**config.mk**
```make
export PLATFORM = ihp-sg13g2
export DESIGN_NAME = decoder_seq_00xxx00x
export DESIGN_NICKNAME = d
export VERILOG_FILES = /design/src/rtl/decoder_seq_00xxx00x.sv
export SDC_FILE = /design/constraint.sdc
export NUM_CORES = 1
export LEC_CHECK = 0
export BUFFER_PORTS_ARGS = -buffer_cell sg13g2_buf_2
export CORE_UTILIZATION = 35
export CTS_CLUSTER_SIZE = 4
export DETAILED_ROUTE_END_ITERATION = 8
export PLACE_DENSITY_LB_ADDON = 0.2
export SYNTH_ARGS = -nofsm -noshare
export SYNTH_HDL_FRONTEND = slang
export SYNTH_SLANG_ARGS = --single-unit
```
**constraint.sdc**
```tcl
create_clock -name clk -period 1.75 [get_ports clk]
set_clock_uncertainty 0.1 [all_clocks]
set_input_delay 0.35 -clock clk [delete_from_list [all_inputs] [get_ports clk]]
set_output_delay 0.35 -clock clk [all_outputs]
set_load 0.05 [all_outputs]
```
**src/rtl/decoder_seq_00xxx00x.sv**
```systemverilog
// decoder_seq_00xxx00x
// Sequenced decoder for the 00xxx00x opcode group (NOP, EX AF,AF', DJNZ,
// JR e, JR cc,e, LD dd,nn, ADD HL,ss). It latches one opcode and steps its
// own phase counter (xpt). Each phase emits control strobes, and the last
// phase emits done. Phases that read an operand stall on bus_ready. If the
// bus never answers, a wait timeout aborts the instruction.
//
// Ports:
//   clk, reset       clock; synchronous active-high reset
//   op_valid/opcode  opcode offer from the fetch unit
//   op_ready         opcode accepted this cycle (IDLE or done)
//   flag_z, flag_c   condition flags, sampled in the decision phase
//   b_zero           B==0 after decrement (DJNZ xpt2)
//   bus_ready        operand byte valid on the data bus
//   xpt, busy        current phase; instruction in progress
//   rd_operand ..    per-phase datapath strobes (combinational)
//   done             last phase of the instruction
//   illegal, abort   opcode outside the group; bus wait timeout
module decoder_seq_00xxx00x #(
    parameter int unsigned XPT_W    = 5,
    parameter int unsigned WAIT_MAX = 15,
    parameter int unsigned WAIT_W   = 4
) (
    input  logic             clk,
    input  logic             reset,
    input  logic             op_valid,
    output logic             op_ready,
    input  logic [7:0]       opcode,
    input  logic             flag_z,
    input  logic             flag_c,
    input  logic             b_zero,
    input  logic             bus_ready,
    output logic [XPT_W-1:0] xpt,
    output logic             busy,
    output logic             rd_operand,
    output logic [1:0]       reg_sel,
    output logic             write_l,
    output logic             write_h,
    output logic             alu_add16,
    output logic             alu_hi,
    output logic             write_flags,
    output logic             ex_af,
    output logic             b_dec,
    output logic             pc_add_disp,
    output logic             done,
    output logic             illegal,
    output logic             abort
);

    typedef enum logic {IDLE, EXEC} state_t;

    state_t            state_q, state_d;
    logic [XPT_W-1:0]  xpt_q, xpt_d;
    logic [WAIT_W-1:0] wait_q, wait_d;
    logic [7:0]        opcode_q, opcode_d;

    // Opcode classes, decoded from the latched opcode
    logic is_nop, is_ex, is_djnz, is_jr, is_jrcc, is_ld, is_add;
    logic cond_true, ph0, ph1;

    assign is_nop  = (opcode_q == 8'h00);
    assign is_ex   = (opcode_q == 8'h08);
    assign is_djnz = (opcode_q == 8'h10);
    assign is_jr   = (opcode_q == 8'h18);
    assign is_jrcc = (opcode_q[7:5] == 3'b001) && (opcode_q[2:0] == 3'b000);
    assign is_ld   = (opcode_q[7:6] == 2'b00) && (opcode_q[3:0] == 4'h1);
    assign is_add  = (opcode_q[7:6] == 2'b00) && (opcode_q[3:0] == 4'h9);

    assign ph0 = (xpt_q == XPT_W'(0));
    assign ph1 = (xpt_q == XPT_W'(1));

    // JR cc condition: opcode[4:3] = NZ, Z, NC, C
    always_comb begin
        cond_true = 1'b0;
        case (opcode_q[4:3])
            2'b00:   cond_true = !flag_z;
            2'b01:   cond_true = flag_z;
            2'b10:   cond_true = !flag_c;
            default: cond_true = flag_c;
        endcase
    end

    // Phase decode, strobes and next state
    always_comb begin
        logic last;
        logic advance;

        rd_operand  = 1'b0;
        write_l     = 1'b0;
        write_h     = 1'b0;
        alu_add16   = 1'b0;
        alu_hi      = 1'b0;
        write_flags = 1'b0;
        ex_af       = 1'b0;
        b_dec       = 1'b0;
        pc_add_disp = 1'b0;
        illegal     = 1'b0;
        abort       = 1'b0;
        last        = 1'b0;
        advance     = 1'b1;
        state_d     = state_q;
        xpt_d       = xpt_q;
        wait_d      = wait_q;
        opcode_d    = opcode_q;

        if (state_q == EXEC) begin
            if (is_nop) begin
                last = 1'b1;
            end else if (is_ex) begin
                ex_af = 1'b1;
                last  = 1'b1;
            end else if (is_djnz) begin
                if (ph0) begin
                    b_dec = 1'b1;
                end else if (ph1) begin
                    rd_operand = 1'b1;
                end else begin
                    pc_add_disp = !b_zero;
                    last        = 1'b1;
                end
            end else if (is_jr || is_jrcc) begin
                if (ph0) begin
                    rd_operand = 1'b1;
                end else begin
                    pc_add_disp = is_jr || cond_true;
                    last        = 1'b1;
                end
            end else if (is_ld) begin
                rd_operand = 1'b1;
                if (ph0) begin
                    write_l = bus_ready;
                end else begin
                    write_h = bus_ready;
                    last    = bus_ready;
                end
            end else if (is_add) begin
                alu_add16 = 1'b1;
                if (ph0) begin
                    write_l = 1'b1;
                end else begin
                    alu_hi      = 1'b1;
                    write_h     = 1'b1;
                    write_flags = 1'b1;
                    last        = 1'b1;
                end
            end else begin
                illegal = 1'b1;
                last    = 1'b1;
            end

            // Operand phases stall on the bus; timeout ends the instruction
            if (rd_operand) begin
                advance = bus_ready;
                if (!bus_ready && (wait_q == WAIT_W'(WAIT_MAX))) begin
                    abort       = 1'b1;
                    write_l     = 1'b0;
                    write_h     = 1'b0;
                    pc_add_disp = 1'b0;
                end
            end
        end

        done     = last || abort;
        op_ready = (state_q == IDLE) || done;

        if (state_q == EXEC) begin
            if (done) begin
                state_d = IDLE;
                xpt_d   = '0;
                wait_d  = '0;
            end else if (advance) begin
                xpt_d  = xpt_q + XPT_W'(1);
                wait_d = '0;
            end else begin
                wait_d = wait_q + WAIT_W'(1);
            end
        end

        if (op_valid && op_ready) begin
            opcode_d = opcode;
            state_d  = EXEC;
            xpt_d    = '0;
            wait_d   = '0;
        end
    end

    assign busy    = (state_q == EXEC);
    assign xpt     = xpt_q;
    assign reg_sel = busy ? opcode_q[5:4] : 2'b00;

    always_ff @(posedge clk) begin
        if (reset) begin
            state_q  <= IDLE;
            xpt_q    <= '0;
            wait_q   <= '0;
            opcode_q <= 8'h00;
        end else begin
            state_q  <= state_d;
            xpt_q    <= xpt_d;
            wait_q   <= wait_d;
            opcode_q <= opcode_d;
        end
    end

endmodule

```
==> results of run 1 <==
[layer usage]
| metal | global-route usage, % | up-vias | part of all wire, % |
|---|---|---|---|
| Metal5 | 0 | - | 0 |
| Metal4 | 0 | 0 | 1.2 |
| Metal3 | 7.61 | 21 | 39 |
| Metal2 | 14.9 | 551 | 60 |
| Metal1 | - | 732 | - |
[flip-flops by register name, summed over array words and instances (netlist names)]
name and flops:
wait_q 4, xpt 5, opcode_q 8, busy 1
[critical path, delay by kind of cell, from the launching register on]
family | cells | cell delay (ps)
AO/OA/AOI/OAI | 1 | 150
buffers and inverters | 2 | 200
flip-flops | 1 | 190
AND/OR/NAND/NOR | 4 | 520
[kinds of logic (layout without fill, tap and decap cells)]
family,Yosys count,after routing
simple gates,87,87
flops,18,18
xor+xnor,5,5
compound gates,37,37
buf+inv,18,81
other cells,1,18
[area by class of cell]
type                    count  share of cell area (%)
multi-input cells         129                    42.8
inverters                   8                    1.46
clock buffers               5                    2.34
flip-flops and latches     18                    28.7
clock inverters             2                   0.350
tie cells                  18                    4.21
repair buffers             66                    20.1
[repair_timing]
item                       in CTS  in global routing
gates resized for setup         7                 14
cloned                          0                  0
setup endpoints to repair       4                 17
setup buffers                   3                  7
pin swaps                       5                  5
[stage by stage]
stage | hold slack [ps] | instance area (um2)
5_1_grt | 233 | 3110
3_3_place_gp | 217 | 2850
2_1_floorplan | 197 | 2500
6_report | 226 | 3110
3_5_place_dp | 225 | 2850
4_1_cts | 235 | 3000
[Yosys cell counts (4+ instances only)]
| cell | instances |
|---|---|
| a21oi_2 | 8 |
| nor3_1 | 9 |
| nor2b_1 | 5 |
| nand2_1 | 10 |
| dfrbpq_1 | 18 |
| inv_1 | 7 |
| a21oi_1 | 7 |
| xor2_1 | 4 |
| nor2_1 | 16 |
| and2_1 | 11 |
| o21ai_1 | 19 |
| nand3_1 | 8 |
| nand4_1 | 5 |
| buf_1 | 4 |
| nand3b_1 | 9 |
[path summary, 6_finish.rpt]
path	from	to	slack, ps	cells after the start
max	xpt[1]$_SDFFE_PP0P_	done	30	7
min	wait_q[3]$_SDFFE_PP0P_	wait_q[3]$_SDFFE_PP0P_	230	2
max reg2reg	xpt[1]$_SDFFE_PP0P_	opcode_q[5]$_SDFFE_PP0P_	140	9
min reg2reg	wait_q[3]$_SDFFE_PP0P_	wait_q[3]$_SDFFE_PP0P_	230	2
[power by group]
| group | internal, uW | switching (uW) | total [uW] |
|---|---|---|---|
| registers | 575 | 12.3 | 588 |
| logic | 75.5 | 103 | 178 |
| clock network | 108 | 98.8 | 207 |
==> results.yml, run 1 <==
cells_and_area:
  antenna_cells: 0
  final_util_pct: 48.0
  drive_gt1_share_pct: 28.9
  multi_input_area_um2: 1330
  final_common_cell: "buf_2"
  final_nets: 261
  fillCellCount: 408
  area_growth_pct: 31.0
  regArea_um2: 893
  final_cells: 246
  layout_common_cells: "buf_2, buf_1, o21ai_1"
sta:
  drv_fanout: 0
  maxSlewHeadroom_pct: 89.2
  setup_violations: 0
  tightest_slew_ps: 271
  fmax_mhz: 582
  final.min_clock_period_ps: 1720
  finalHoldViolations: 0
  setup_slack_ps: 32.7
  drv_slew: 0
  rsz0062_at_grt: "true"
  finalSetupTns_ps: 0
  period_share_pct: 98.1
grt:
  overflow: 0
  grt.total_usage_pct: 5.39
  grt_pass1_wl_mm: 8.20
  grt_antenna_before_repair: 0
  grt_max_degree: 9
  grt_pass1_vias: 1345
job:
  max-cap-violations: 0
cts:
  clock_latency_ps: 190
  cts_htree_levels: 2
  cts_tree: "done"
  cts-root-buf: "buf_4"
  ctsHoldBuffers: 0
  clockBufferDepth: 2
  clk_pin_slew_ps: 40
  cts_sinks: 18
  numCtsBuffers: 5
yosys:
  synth_area_leaders: "dfrbpq_1, o21ai_1, a21oi_2"
  post-synth-top-area-cell: "dfrbpq_1"
  syn_area_um2: 2370
  synth_xor_area_share_pct: 3.06
  synth_compound_area_share_pct: 16.5
  ys_types: 31
  yosysSeqAreaShare_pct: 37.2
  yosys.area_share.simple_pct: 35.3
  synth_warnings: 1
  netlist.area_leader.share_pct: 37.2
  postSynthCellCount: 166
  synth_comb_area_leader: "simple AND/OR/NAND/NOR gates"
  ys_ff_latch: 18
  synthMuxAreaShare_pct: 0
  avgSynthCellArea_um2: 14.3
  synth_flop_cell: "dfrbpq_1"
drt:
  routed_wl_mm: 5.13
  viasPerCell: 5.30
  drtPass1Iterations: 4
  antenna_left: 0
  metal2_length_mm: 3.07
  metal3_length_mm: 1.99
  wl_metal4_um: 64
  vias: 1304
  detail_route.wl_per_cell_um: 20.8
  drc: 0
  drt_iter0_drc: 52
outcome:
  status: "completed"
critical_path:
  crit_arrival_ps: 1270
  crit_slowest_cell: "dfrbpq_2"
  start_kind: "register"
  crit_type: "register to output port"
  worstPathCellList: "nor4_2 > buf_2 > nand3b_1 > o21ai_1 > and3_2 > or2_2 > buf_8"
  slowest_delay_ps: 190
  cp-end-kind: "output port"
  crit_required_ps: 1300
  crit_path_max_fanout: 5
power:
  ir_drop_v: 0.00550
  cellPowerDensity_nw_per_um2: 313
  power.total_uw: 973
  power.leakage_uw: 0.222
floorplanning:
  initial_core_util_pct: 36.6
  io_pins: 36
  dieWidth_um: 117
  die_area_um2: 13800
  nWellTaps: 0
  fp.dieH_um: 117
  coreArea_um2: 6480
  rows: 21
hold_path:
  hp-class: "register to register"
place:
  preCtsSetupSlack_ps: 57.0
  place_inst: 231
  numPortBuffers: 35
  hpwl_mm: 4.13
  gp_congestion: 0.483
(Power assumes the default switching activity.)
==> run 2: changes to the inputs <==
--- a/config.mk
+++ b/config.mk
@@ -5,10 +5,10 @@
 export SDC_FILE = /design/constraint.sdc
 export NUM_CORES = 1
 export LEC_CHECK = 0
-export BUFFER_PORTS_ARGS = -buffer_cell sg13g2_buf_2
 export CORE_UTILIZATION = 35
 export CTS_CLUSTER_SIZE = 4
 export DETAILED_ROUTE_END_ITERATION = 8
+export DONT_BUFFER_PORTS = 1
 export PLACE_DENSITY_LB_ADDON = 0.2
 export SYNTH_ARGS = -nofsm -noshare
 export SYNTH_HDL_FRONTEND = slang
==> results.yml, run 2 (same netlist as run 1, synthesis figures left out) <==
cells_and_area:
  final_nets: 237
  fin_area_um2: 2930
  area_growth_pct: 23.7
  fillCellCount: 413
  final_cells: 222
  top_register: "opcode_q"
  antenna_cells: 0
  layout_common_cells: "buf_1, o21ai_1, tiehi"
  drive_gt1_share_pct: 20.7
  largest_register_ffs: 8
  final_common_cell: "buf_1"
cts:
  numCtsBuffers: 5
  cts_tree: "done"
  clock_latency_ps: 190
  clockBufferDepth: 2
  cts_htree_levels: 2
  cts_sinks: 18
  clk_pin_slew_ps: 40
  cts-root-buf: "buf_4"
  ctsHoldBuffers: 0
critical_path:
  crit_required_ps: 1300
  cp-end-kind: "output port"
  crit_slowest_cell: "a221oi_1"
  slowest_delay_ps: 220
  crit_type: "register to output port"
  start_kind: "register"
  crit_buf_inv: 3
  crit_path_max_fanout: 7
  crit_arrival_ps: 1280
  cpLargestDelayFamily: "compound AO/OA/AOI/OAI gates"
  worstPathCellList: "buf_2 > and2_1 > a221oi_1 > nor2_1 > a221oi_1 > buf_2 > inv_4"
sta:
  final.min_clock_period_ps: 1730
  finalSetupTns_ps: 0
  setup_violations: 0
  fmax_mhz: 577
  rsz0062_at_grt: "true"
  tightest_slew_ps: 282
  drv_slew: 0
  maxSlewHeadroom_pct: 88.7
  period_share_pct: 99.1
  drv_fanout: 0
  hold_ws_ps: 108
  finalHoldViolations: 0
place:
  gp_congestion: 0.483
  hpwl_mm: 4.19
  place_area_um2: 2680
  numPortBuffers: 0
  place_inst: 206
floorplanning:
  io_pins: 36
  coreArea_um2: 6480
  nWellTaps: 0
  die_area_um2: 13800
  rows: 21
  dieWidth_um: 117
  fp.dieH_um: 117
  initial_core_util_pct: 36.6
drt:
  antenna_left: 0
  detail_route.wl_per_cell_um: 23.4
  routed_wl_mm: 5.20
  drt_iter0_drc: 120
  drtPass1Iterations: 4
  metal2_length_mm: 2.97
  drc: 0
  viasPerCell: 5.98
  vias: 1328
  metal3_length_mm: 2.06
  wl_metal4_um: 159
power:
  power_switching_share_pct: 21.5
  ir_drop_v: 0.00396
  p_switching_uw: 205
  p_int_uw: 748
  power.total_uw: 953
  p_seq_share_pct: 61.4
  cellPowerDensity_nw_per_um2: 325
  pwr-share-clk_pct: 21.5
  power.leakage_uw: 0.234
  pwr-share-comb_pct: 17.1
job:
  max-cap-violations: 0
grt:
  grt_max_degree: 12
  grt_pass1_wl_mm: 8.01
  grt_antenna_before_repair: 0
  overflow: 0
  grt_pass1_vias: 1262
  grt.total_usage_pct: 5.21
hold_path:
  hp-class: "input pin to register"
outcome:
  status: "completed"
-- run 2: worst reg2reg max path: stages, from the launching register on --
cell and delay (ps):
dfrbpq_2 190, nor4_2 180, buf_2 120, nand3b_1 100
buf_1 100, nor2_1 80, a221oi_1 100, buf_2 120
buf_2 90, buf_8 80, buf_8 70, o21ai_1 120
a21oi_2 80
-- run 2: layer usage --
| metal | vias to the layer above | global-route usage [%] | part of all wire (%) |
|---|---|---|---|
| Metal1 | 687 | - | - |
| Metal2 | 602 | 14.5 | 57 |
| Metal3 | 39 | 7.33 | 40 |
| Metal4 | 0 | 0 | 3.1 |
| Metal5 | - | 0 | 0 |
-- run 2: worst paths after layout --
kind	start	to	slack (ps)	cells past startpoint
worst min register to register	wait_q[3]$_SDFFE_PP0P_	wait_q[3]$_SDFFE_PP0P_	230	2
worst max register to register	xpt[3]$_SDFFE_PP0P_	opcode_q[6]$_SDFFE_PP0P_	100	12
worst min-delay path	reset	opcode_q[5]$_SDFFE_PP0P_	110	1
worst max-delay path	opcode_q[3]$_SDFFE_PP0P_	op_ready	20	7
-- run 2: layout make-up --
cell class	instances	area, um2	area share (%)
tie	18	131	4.45
sequential	18	889	30.3
timing repair buffer	42	452	15.4
multi-input combinational	129	1330	45.3
clock buffer	5	72.6	2.47
clock inverter	2	10.9	0.371
inverter	8	49.0	1.67
-- run 2: power by group through the flow --
| stage | clock network (uW) | registers [uW] | logic (uW) |
|---|---|---|---|
| final | 205 | 586 | 163 |
| after global routing | 232 | 587 | 178 |
| after CTS | 213 | 584 | 148 |
| after detailed placement | 0 | 590 | 146 |
| after global placement | 0 | 590 | 143 |
| after floorplan | 0 | 592 | 119 |
-- run 2: metrics by stage --
step | utilization (%) | worst slack [ps]
after global routing | 45.3 | -57.8
after CTS | 43.2 | -18.1
after global placement | 41.4 | 85.3
final | 45.3 | 16.6
after floorplan | - | 0.445
after detailed placement | 41.4 | 71.5
-- run 2: timing repair --
item / in CTS / in global routing
setup buffers: 3 / 6
endpoints found under the setup margin: 4 / 22
pin swaps: 5 / 6
gates resized for setup: 3 / 19
==> run 3: changes to the inputs <==
--- a/config.mk
+++ b/config.mk
@@ -10,6 +10,7 @@
 export DETAILED_ROUTE_END_ITERATION = 8
 export DONT_BUFFER_PORTS = 1
 export PLACE_DENSITY_LB_ADDON = 0.2
+export REMOVE_ABC_BUFFERS = 1
 export SYNTH_ARGS = -nofsm -noshare
 export SYNTH_HDL_FRONTEND = slang
 export SYNTH_SLANG_ARGS = --single-unit
==> results.yml, run 3 (same netlist as run 1, synthesis figures left out) <==
grt:
  overflow: 0
  grt_pass1_vias: 1306
  grt_max_degree: 12
  grt.total_usage_pct: 5.22
  grt.metal4_usage_pct: 0.0346
  grt_busiest_layer: "Metal2"
  grt_pass1_wl_mm: 7.95
  grt_antenna_before_repair: 0
  use_metal2_pct: 12.6
  grtUsagemetal3_pct: 8.72
critical_path:
  worstPathCellList: "buf_1 > nor2_1 > a221oi_1 > o21ai_1 > and3_1 > or2_1 > buf_8"
  slowest_delay_ps: 230
  crit_required_ps: 1300
  crit_buf_inv: 2
  start_kind: "register"
  crit_type: "register to output port"
  cp-end-kind: "output port"
  cpLargestDelayFamily: "compound AO/OA/AOI/OAI gates"
  crit_slowest_cell: "dfrbpq_2"
  crit_arrival_ps: 1270
  crit_path_max_fanout: 7
floorplanning:
  die_area_um2: 13800
  rows: 21
  coreArea_um2: 6480
  nWellTaps: 0
  dieWidth_um: 117
  initial_core_util_pct: 36.6
  io_pins: 36
  fp.dieH_um: 117
place:
  gp_congestion: 0.504
  hpwl_mm: 4.10
  preCtsSetupSlack_ps: 62.9
  numPortBuffers: 0
sta:
  setup_slack_ps: 34.2
  period_share_pct: 98.0
  drv_fanout: 0
  fmax_mhz: 583
  rsz0062_at_grt: "true"
  drv_slew: 0
  maxSlewHeadroom_pct: 89.0
  final.min_clock_period_ps: 1720
  tightest_slew_ps: 276
  finalHoldViolations: 0
  setup_violations: 0
power:
  power.total_uw: 945
  ir_drop_v: 0.00308
  power.leakage_uw: 0.238
  cellPowerDensity_nw_per_um2: 334
cts:
  cts_tree: "done"
  numCtsBuffers: 5
  ctsHoldBuffers: 0
  clockBufferDepth: 2
  clock_latency_ps: 190
  cts-root-buf: "buf_4"
  clk_pin_slew_ps: 40
  cts_sinks: 18
  cts_htree_levels: 2
outcome:
  status: "completed"
drt:
  drt_iter0_drc: 141
  detail_route.wl_per_cell_um: 23.4
  vias: 1302
  drc: 0
  antenna_left: 0
  drtPass1Iterations: 4
  viasPerCell: 6.06
  routed_wl_mm: 5.03
cells_and_area:
  fillCellCount: 418
  final_nets: 230
  area_growth_pct: 19.3
  drive_gt1_share_pct: 18.1
  top_register: "opcode_q"
  antenna_cells: 0
  largest_register_ffs: 8
  layout_common_cells: "o21ai_1, buf_1, tiehi"
job:
  max-cap-violations: 0
hold_path:
  hp-class: "input pin to register"
==> run 3: cell types whose count changed in the layout (fill, tap and decap cells not counted), moves of 2 or more <==
cell	before	now
buf_1	23	19
buf_8	7	5
dfrbpq_1	14	16
dfrbpq_2	4	2
==> run 3: repair_timing <==
action | CTS | global route
pin swaps | 4 | 7
gates resized for setup | 2 | 10
endpoints found under the setup margin | 3 | 15
setup buffers | 4 | 2
==> run 3: final timing paths <==
kind	from	endpoint	slack [ps]	cells past startpoint
worst max-delay path	opcode_q[5]$_SDFFE_PP0P_	done	30	7
worst max register to register	opcode_q[5]$_SDFFE_PP0P_	xpt[4]$_SDFFE_PP0P_	100	8
worst min-delay path	reset	opcode_q[6]$_SDFFE_PP0P_	100	1
worst min register to register	wait_q[3]$_SDFFE_PP0P_	wait_q[3]$_SDFFE_PP0P_	240	2
==> run 3: layout make-up <==
type | count | area (um2) | share of cell area (%)
clock buffer | 5 | 72.6 | 2.57
inverter | 8 | 50.8 | 1.80
tie | 18 | 131 | 4.62
clock inverter | 2 | 10.9 | 0.385
timing repair buffer | 35 | 361 | 12.8
multi-input combinational | 129 | 1320 | 46.6
sequential | 18 | 885 | 31.3
==> run 3: where the power goes <==
group          total [uW]  internal, uW  switching (uW)
Clock                 207           108            98.5
Combinational         149          57.4            91.7
Sequential            589           574            14.9
==> run 3: per-layer routing <==
| layer | share of wire [%] | vias to the layer above | routed length, um |
|---|---|---|---|
| Metal5 | 0 | - | 0 |
| Metal3 | 47 | 37 | 2370 |
| Metal1 | - | 675 | - |
| Metal4 | 2.7 | 0 | 136 |
| Metal2 | 50 | 590 | 2530 |
==> run 3: per-stage QoR <==
step | std cells | util [%] | TNS, ps | cell area [um2] | hold WS (ps)
3_5_place_dp | 202 | 41.1 | 0 | 2660 | 227
6_report | 215 | 43.7 | 0 | 2830 | 105
3_3_place_gp | 202 | 41.1 | 0 | 2660 | 217
5_1_grt | 215 | 43.7 | -220 | 2830 | 89.6
4_1_cts | 213 | 43.0 | 0 | 2790 | 103
2_1_floorplan | 173 | - | -3610 | 2360 | 197
